[config.mk]
export PLATFORM = ihp-sg13g2
export DESIGN_NAME = spi_pix_tx
export DESIGN_NICKNAME = d
export VERILOG_FILES = /design/src/rtl/spi_pix_pkg.sv /design/src/rtl/spi_pix_tx_bit_timer.sv /design/src/rtl/spi_pix_tx.sv
export SDC_FILE = /design/constraint.sdc
export NUM_CORES = 1
export LEC_CHECK = 0
export BUFFER_PORTS_ARGS = -buffer_cell sg13g2_buf_4
export CORE_AREA = 24 24 168 171
export CTS_BUF_LIST = sg13g2_buf_8
export DETAILED_ROUTE_END_ITERATION = 10
export DIE_AREA = 0 0 192 195
export PLACE_DENSITY = 0.71
export SLEW_MARGIN = 20
export SYNTH_ARGS = -nofsm -noshare
export SYNTH_HDL_FRONTEND = slang
export SYNTH_SLANG_ARGS = --single-unit
export TNS_END_PERCENT = 50
[constraint.sdc]
create_clock -name Cclk -period 1.5 [get_ports Cclk]
set_input_delay 0.075 -clock Cclk [delete_from_list [all_inputs] [get_ports Cclk]]
set_output_delay 0.075 -clock Cclk [all_outputs]
set_load 0.02 [all_outputs]
[src/rtl/spi_pix_pkg.sv]
// ---------------------------------------------------------------------------
// spi_pix_pkg
//   Shared definitions for the pixel SPI transmit lane: frame state encoding,
//   default timing constants (also used by the receive lane) and the frame
//   width of one pixel write (address followed by luma).
// ---------------------------------------------------------------------------
package spi_pix_pkg;

   localparam int unsigned DEF_CLK_DIV  = 4;
   localparam int unsigned DEF_CS_SETUP = 2;
   localparam int unsigned DEF_CS_HOLD  = 2;
   localparam int unsigned DEF_IDLE_GAP = 2;
   localparam int unsigned DEF_ADDR_W   = 16;
   localparam int unsigned DEF_DATA_W   = 12;

   localparam int unsigned FRAME_BITS = DEF_ADDR_W + DEF_DATA_W;

   typedef enum logic [2:0] {
      IDLE,
      SETUP,
      SHIFT,
      HOLD,
      GAP
   } state_e;

   // Number of Cclk cycles CS_n stays low for one frame.
   function automatic int unsigned cs_low_cycles(input int unsigned div,
                                                 input int unsigned setup,
                                                 input int unsigned hold,
                                                 input int unsigned bits);
      return setup + 2 * div * bits + hold;
   endfunction

endpackage

[src/rtl/spi_pix_tx_bit_timer.sv]
// ---------------------------------------------------------------------------
// spi_bit_timer
//   SCLK phase generator. While enabled it produces SCLK low for CLK_DIV
//   cycles, then high for CLK_DIV cycles, repeating. Outside of enable the
//   phase counter is held at zero and SCLK is held low.
//
//   clk_i   system clock
//   rst_ni  asynchronous active-low reset
//   en_i    run the timer (frame is in the shift phase)
//   sclk_o  registered SCLK level
//   rise_o  strobe: SCLK goes high at the coming clock edge
//   fall_o  strobe: SCLK goes low at the coming clock edge
// ---------------------------------------------------------------------------
module spi_bit_timer #(
   parameter int unsigned CLK_DIV = 4
) (
   input  logic clk_i,
   input  logic rst_ni,
   input  logic en_i,
   output logic sclk_o,
   output logic rise_o,
   output logic fall_o
);

   localparam logic [7:0] DIV_M1 = 8'(CLK_DIV - 1);

   logic [7:0] cnt_q, cnt_d;
   logic       sclk_q, sclk_d;
   logic       half_end;

   // Counter covers one half-period so CLK_DIV up to 255 fits in 8 bits.
   assign half_end = en_i && (cnt_q == DIV_M1);

   always_comb begin
      cnt_d  = '0;
      sclk_d = 1'b0;
      if (en_i) begin
         cnt_d  = half_end ? '0 : cnt_q + 8'd1;
         sclk_d = half_end ? ~sclk_q : sclk_q;
      end
   end

   always_ff @(posedge clk_i or negedge rst_ni) begin
      if (!rst_ni) begin
         cnt_q  <= '0;
         sclk_q <= 1'b0;
      end else begin
         cnt_q  <= cnt_d;
         sclk_q <= sclk_d;
      end
   end

   assign sclk_o = sclk_q;
   assign rise_o = half_end && !sclk_q;
   assign fall_o = half_end &&  sclk_q;

endmodule

[src/rtl/spi_pix_tx.sv]
// ---------------------------------------------------------------------------
// spi_pix_tx
//   Single-lane SPI master (mode 0) sending one pixel write per chip-select
//   frame: {s_addr, s_data}, MSB first. MISO is captured during the frame
//   and presented as rx_word with a one-cycle rx_valid at the end of HOLD.
//
//   Cclk      system clock
//   rstn      asynchronous active-low reset (aborts any frame in flight)
//   s_valid   pixel word valid
//   s_ready   accepting a word (IDLE only)
//   s_addr    line-buffer address
//   s_data    luma sample
//   SCLK      SPI clock, idle low
//   MOSI      SPI data out
//   CS_n      chip select, active low
//   MISO      SPI data in
//   rx_word   bits captured on MISO in the last completed frame
//   rx_valid  one-cycle pulse when rx_word updates
//   busy      high from accept until the end of the inter-frame gap
// ---------------------------------------------------------------------------
module spi_pix_tx
   import spi_pix_pkg::*;
#(
   parameter int unsigned CLK_DIV  = DEF_CLK_DIV,
   parameter int unsigned CS_SETUP = DEF_CS_SETUP,
   parameter int unsigned CS_HOLD  = DEF_CS_HOLD,
   parameter int unsigned IDLE_GAP = DEF_IDLE_GAP,
   parameter int unsigned ADDR_W   = DEF_ADDR_W,
   parameter int unsigned DATA_W   = DEF_DATA_W
) (
   input  logic                     Cclk,
   input  logic                     rstn,
   input  logic                     s_valid,
   output logic                     s_ready,
   input  logic [ADDR_W-1:0]        s_addr,
   input  logic [DATA_W-1:0]        s_data,
   output logic                     SCLK,
   output logic                     MOSI,
   output logic                     CS_n,
   input  logic                     MISO,
   output logic [ADDR_W+DATA_W-1:0] rx_word,
   output logic                     rx_valid,
   output logic                     busy
);

   localparam int unsigned N   = ADDR_W + DATA_W;
   localparam int unsigned BCW = $clog2(N + 1);

   localparam logic [BCW-1:0] LAST_BIT = BCW'(N - 1);
   localparam logic [7:0]     SETUP_M1 = 8'(CS_SETUP - 1);
   localparam logic [7:0]     HOLD_M1  = 8'(CS_HOLD - 1);
   localparam logic [7:0]     GAP_M1   = 8'(IDLE_GAP - 1);

   state_e           state_q;
   logic             s_ready_q;
   logic             cs_n_q;
   logic             mosi_q;
   logic             busy_q;
   logic             rx_valid_q;
   logic [N-1:0]     rx_word_q;
   logic [N-1:0]     tx_sh_q;
   logic [N-1:0]     rx_sh_q;
   logic [BCW-1:0]   bit_q;
   logic [7:0]       dly_q;

   logic             sclk;
   logic             rise;
   logic             fall;

   spi_bit_timer #(
      .CLK_DIV (CLK_DIV)
   ) u_bit_timer (
      .clk_i  (Cclk),
      .rst_ni (rstn),
      .en_i   (state_q == SHIFT),
      .sclk_o (sclk),
      .rise_o (rise),
      .fall_o (fall)
   );

   always_ff @(posedge Cclk or negedge rstn) begin
      if (!rstn) begin
         state_q    <= IDLE;
         s_ready_q  <= 1'b0;
         cs_n_q     <= 1'b1;
         mosi_q     <= 1'b0;
         busy_q     <= 1'b0;
         rx_valid_q <= 1'b0;
         rx_word_q  <= '0;
         tx_sh_q    <= '0;
         rx_sh_q    <= '0;
         bit_q      <= '0;
         dly_q      <= '0;
      end else begin
         rx_valid_q <= 1'b0;
         case (state_q)
            IDLE: begin
               if (s_valid && s_ready_q) begin
                  state_q   <= SETUP;
                  s_ready_q <= 1'b0;
                  busy_q    <= 1'b1;
                  cs_n_q    <= 1'b0;
                  tx_sh_q   <= {s_addr, s_data};
                  mosi_q    <= s_addr[ADDR_W-1];
                  rx_sh_q   <= '0;
                  bit_q     <= '0;
                  dly_q     <= SETUP_M1;
               end else begin
                  s_ready_q <= 1'b1;
               end
            end

            SETUP: begin
               if (dly_q == 8'd0) begin
                  state_q <= SHIFT;
               end else begin
                  dly_q <= dly_q - 8'd1;
               end
            end

            SHIFT: begin
               if (rise) begin
                  rx_sh_q <= {rx_sh_q[N-2:0], MISO};
               end
               // MOSI advances on the same edge SCLK falls, so it is stable
               // for the whole low phase ahead of the next rise.
               if (fall) begin
                  tx_sh_q <= {tx_sh_q[N-2:0], 1'b0};
                  mosi_q  <= tx_sh_q[N-2];
                  if (bit_q == LAST_BIT) begin
                     state_q <= HOLD;
                     bit_q   <= '0;
                     dly_q   <= HOLD_M1;
                  end else begin
                     bit_q <= bit_q + 1'b1;
                  end
               end
            end

            HOLD: begin
               if (dly_q == 8'd0) begin
                  state_q    <= GAP;
                  cs_n_q     <= 1'b1;
                  rx_word_q  <= rx_sh_q;
                  rx_valid_q <= 1'b1;
                  dly_q      <= GAP_M1;
               end else begin
                  dly_q <= dly_q - 8'd1;
               end
            end

            GAP: begin
               if (dly_q == 8'd0) begin
                  state_q   <= IDLE;
                  s_ready_q <= 1'b1;
                  busy_q    <= 1'b0;
               end else begin
                  dly_q <= dly_q - 8'd1;
               end
            end

            default: begin
               state_q <= IDLE;
            end
         endcase
      end
   end

   assign s_ready  = s_ready_q;
   assign SCLK     = sclk;
   assign MOSI     = mosi_q;
   assign CS_n     = cs_n_q;
   assign rx_word  = rx_word_q;
   assign rx_valid = rx_valid_q;
   assign busy     = busy_q;

endmodule

Word-level counts from Yosys, hierarchy flattened
Cells that the tools add are included.
- word-level logic and storage cells: 92
- bits of input ports: 32
- register bits: 113
- output and inout port bits: 34
- reductions and logical operators: 20
- add/subtract/negate cells: 3
- multiplexer cells: 40
- eq/ne operators: 15
- bitwise logic cells: 1
- operator list (cell ; number):
    $mux W28 ; 2
    $mux W8 ; 7
    $pmux W28 S2 ; 1
    $mux W27 ; 2
    $pmux W27 S2 ; 1
    $pmux W8 S4 ; 1
    $mux W3 ; 6
    $ne A2 B2 Y1 const B ; 9
    $mux W5 ; 3
    $pmux W3 S5 ; 1
    $reduce_and A3 Y1 ; 4
    $mux W1 ; 11
    $pmux W5 S2 ; 1
    $add A8 B1 Y8 const B ; 1
    $eq A8 B2 Y1 const B ; 1
    $logic_not A8 Y1 ; 1
    $pmux W1 S2 ; 4
    $sub A8 B1 Y8 const B ; 1
    $eq A3 B2 Y1 const B ; 2
    $reduce_and A6 Y1 ; 1
    $reduce_bool A2 Y1 ; 3
    $add A5 B1 Y5 const B ; 1
    $eq A5 B5 Y1 const B ; 1
    $reduce_and A5 Y1 ; 1
    other kinds (9) ; 13

Depth between registers and ports, before layout
- depth in word-level cells: 5
- depth in mapped cells: 8

By module
From an unflattened synthesis, not the netlist that was laid out.
- cell total of the unflattened synthesis: 442
- area total of the unflattened synthesis: 9307.8 um2
- by module, submodules not included (module ; cells each ; times used ; seq. area each (um2) ; area an instance (um2)):
    spi_pix_tx ; 397 ; 1 ; 5094.8 ; 8493.1
    spi_bit_timer ; 45 ; 1 ; 440.9 ; 814.7

Worst setup path before layout
No wires, ideal clock.
- kind: reg2reg
- start: register u_bit_timer.cnt_q[4]
- end: register bit_q[2]
- cell stages (with the launch flop): 7
- slack: 0.350 ns
- clock period less this slack: 1.150 ns
- data required time: 1.381 ns
- buffers on the path: 1
- arrival time: 1.031 ns
- cell sequence: dfrbpq_1 nor4_2 nand4_1 a21oi_2 buf_8 o21ai_1 a21o_1
- cells in the longest elaborated chain, start to end: 5
- ends and longest elaborated chain (element ; RTL line ; text):
    from (decl) ; spi_pix_tx_bit_timer.sv:27 ; logic [7:0] cnt_q, cnt_d;
    from (signal assigned) ; spi_pix_tx_bit_timer.sv:48 ; cnt_q <= cnt_d;
    $eq A8 B2 Y1 ; spi_pix_tx_bit_timer.sv:32 ; assign half_end = en_i && (cnt_q == DIV_M1);
    $logic_and A1 B1 Y1 ; spi_pix_tx_bit_timer.sv:32 ;
    $logic_and A1 B1 Y1 ; spi_pix_tx_bit_timer.sv:55 ; assign fall_o = half_end && sclk_q;
    $ne A2 B2 Y1 (no source line) ; n/a ;
    $reduce_and A3 Y1 (no source line) ; n/a ;
    to (signal assigned) ; spi_pix_tx.sv:135 ; bit_q <= bit_q + 1'b1;
    to (decl) ; spi_pix_tx.sv:63 ; logic [BCW-1:0] bit_q;
No other way between the ends.
A chain may end at the register's enable or synchronous reset.

Final worst setup path
- start: register u_bit_timer.cnt_q[4]
- end: register tx_sh_q[18]
- cells in the longest elaborated chain, start to end: 5
- ends and longest elaborated chain (element ; RTL line ; text):
    $eq A8 B2 Y1 ; spi_pix_tx_bit_timer.sv:32 ;
    $logic_and A1 B1 Y1 ; spi_pix_tx_bit_timer.sv:32 ;
    $logic_and A1 B1 Y1 ; spi_pix_tx_bit_timer.sv:55 ;
    $ne A2 B2 Y1 (no source line) ; n/a ;
    $reduce_and A3 Y1 (no source line) ; n/a ;
    to (signal assigned) ; spi_pix_tx.sv:103 ; tx_sh_q <= {s_addr, s_data};
    to (signal assigned) ; spi_pix_tx.sv:128 ; tx_sh_q <= {tx_sh_q[N-2:0], 1'b0};
    to (decl) ; spi_pix_tx.sv:61 ; logic [N-1:0] tx_sh_q;
No other way between the ends.

==> metrics.md <==
| Metric | Value |
|---|---|
| Maxcap violations | `0` |
| Placed wire-length estimate | `11,220 µm` |
| Die width | `192 µm` |
| DR iter-0 viols | `166` |
| CTS H-Tree Depth | `5` |
| Hold WC Path Type | `input port to asynchronous set/reset pin` |
| Worst r2r src | `u_bit_timer.cnt_q[4]` |
| First-pass GRT wire length | `25,340 µm` |
| Max-slew violations | `0` |
| Num CTS Buffers | `49` |
| I/O pin total | `66` |
| Share of total power in the clock network | `45.8%` |
| Tap Count | `0` |
| Reg clk slew, reported paths | `0.02 ns` |
| Vias in the first global route | `3,965` |
| Register bit total from synthesis | `113` |
| Slowest CP cell | `dfrbpq_1` |
| Die ar. | `37,440 µm²` |
| PwrDens | `666.9 nW/µm²` |
| Crit. End Element | `flip-flop` |
| Startpoint type of the worst setup path | `flip-flop` |
| Vias per cell | `6.133` |
| Largest area contributor in the netlist | `dfrbpq_1` |
| Gpl congestion | `0.5364` |
| Largest net degree at the start of global routing | `17` |
| Worst ir drop on vdd | `11.48 mV` |
| Skew-Pair Late Insertion Delay | `0.29 ns` |
| Routed Antenna Nets | `0` |
| Period utilization | `90.87%` |
| Initial antenna violation count | `0` |
| Relative slew slack | `90.03%` |
| Total number of vias | `3,563` |
| Deepest clock path buffer count | `3` |
| Main synth FF type | `dfrbpq_1` |
| # DRC | `0` |
| Post-Synthesis Mean Instance Area | `21.75 µm²` |
| Post-detailed-route wirelength per cell | `27.29 µm` |
| Cts repair resizes | `0` |
| Initial Util | `44.47%` |
| 1st-pass router iterations | `4` |
| Syn Nets | `455` |
| Fin Hold WS | `0.02120 ns` |
| Design Power | `7.696 mW` |
| Layout area overhead | `25.44%` |
| Mapped Cells | `423` |
| Routed WL | `15,860 µm` |
| Max FO, Critical Path | `8` |
| Setup_tns | `0 ns` |
| Fraction of layout instances using a drive strength above 1 | `23.41%` |
| Switching Fraction | `15.15%` |
| CP cell instances | `nor4_2 -> nand4_1 -> a21oi_2 -> buf_2 -> mux2_1` |
| Sequential share of power | `52.6%` |
| Fmax | `0.7336 GHz` |
| WP data arrival | `1.53 ns` |
| Final Hold Fails | `0` |
| Combinational power share | `1.6%` |
| Status | `complete, but fails checks` |
| Int Pwr | `6.529 mW` |
| Synth top area cells | `dfrbpq_1, mux2_1, a22oi_1` |
| Switching power | `1.166 mW` |
| Synthesized cell area | `9199 µm²` |
| Commonest non-fill, non-tap cells in the layout | `dfrbpq_1, mux2_1, buf_4` |
| Clock sink total | `113` |
| Setup CP Type | `flip-flop to flip-flop` |
| Inst Count DP | `514` |
| Max-fanout violation count | `1` |
| CTS tree | `done` |
| Worst-Margin Slew | `0.2500 ns` |
| LEAKAGE | `670.0 nW` |
| Final Setup Violations | `0` |
| CTS root buf | `buf_8` |
| Port bufs | `65` |
| Worst Skew | `0.005996 ns` |
| Finished Layout Cells | `581` |
| Post-synth top area share | `60.19%` |
| Crit. Startpoint | `u_bit_timer.cnt_q[4]` |
| Worst slack at placement | `0.02528 ns` |
| Core Region | `20,680 µm²` |
| Sequential element share of the synthesized area | `60.19%` |
| Failing checks | `max-fanout violations` |
| Remaining global-route overflow | `0` |
| # fillers | `1,035` |
| Crit path time final | `1.363 ns` |
| Height of the die | `195 µm` |
| Worst Setup Slack, final | `0.1370 ns` |
| GRT Overall Usage | `5.743%` |
| Commonest non-fill, non-tap cell in the layout | `dfrbpq_1` |
| Antenna cells | `0` |
| Site Rows | `38` |
| NumNets Final | `600` |
| RSZ-0062 raised after global routing | `no` |
| Req. time, crit path | `1.67 ns` |
| Synth warn | `1` |
| Synth unique cells | `34` |
| Critical path's largest stage delay | `0.22 ns` |
through the flow:
step	cell area, µm²	utilization [%]
floorplan	9199	-
global placement	10260	49.58
detailed placement	10260	49.58
CTS	11530	55.72
global route	11540	55.79
finish	11540	55.79
metal layers:
metal	routed length [µm]	GRT usage, %
Metal4	121	0
Metal3	7856	10.15
Metal5	0	0
Metal2	7879	13.04
critical path, delay by kind of cell (launching register included):
family,cells,cell delay [ns]
AO/OA/AOI/OAI,1,0.21
buffers and inverters,1,0.20
flip-flops,1,0.22
multiplexers,1,0.19
AND/OR/NAND/NOR,2,0.42
cell usage after synthesis (8+ instances only):
library cell / number
buf_1: 8
nor2_1: 22
mux2_1: 83
buf_4: 8
nand2_1: 10
dfrbpq_1: 113
a21oi_1: 13
inv_1: 43
a22oi_1: 34
nand4_1: 8
o21ai_1: 16
worst paths after layout:
| check | cells past startpoint | end | slack, ns |
|---|---|---|---|
| worst min-delay path | 1 | bit_q[3] | 0.02 |
| worst min register to register | 2 | dly_q[7] | 0.29 |
| max in group asynchronous | 3 | state_q[0] | 0.96 |
| min in group Cclk | 3 | tx_sh_q[19] | 0.08 |
| worst max-delay path | 5 | tx_sh_q[18] | 0.14 |
| worst max register to register | 5 | tx_sh_q[18] | 0.14 |
power by group through the flow:
stage	registers (mW)	clock network [mW]	logic (mW)
6_report	4.05	3.52	0.122
5_1_grt	4.05	3.72	0.133
4_1_cts	4.05	3.54	0.123
3_5_place_dp	4.08	0	0.119
3_3_place_gp	4.08	0	0.118
2_1_floorplan	4.09	0	0.0210
cells by family (layout without fill, tap and decap cells):
kind of cell	Yosys count	after routing	synth area share, %
DFF	113	113	60.19
xor gates and xnor gates	8	8	1.263
buffers and inverters	70	228	5.977
AOI/OAI and AO/OA	72	72	8.173
muxes	83	83	16.37
and+or+nand+nor	77	77	8.029
final cells by class:
class	count	area, µm²	share of cell area (%)
sequential	113	5536	47.97
inverter	44	241.3	2.091
timing repair buffer	120	1412	12.23
clock inverter	15	81.65	0.7075
multi-input combinational	240	3114	26.98
clock buffer	49	1156	10.02
timing repair:
item / CTS / global route
hold buffers: 2 / 0
endpoints found under the hold margin: 2 / 0
setup endpoints to repair: 0 / 28
setup buffers: 0 / 1
state kept, by name (all words and copies together), names as in the netlist, 3 cells and up:
name,cells
bit_q,5
dly_q,8
rx_sh_q,28
rx_word,28
state_q,3
tx_sh_q,27
u_bit_timer.cnt_q,8
(Power assumes the default switching activity.)
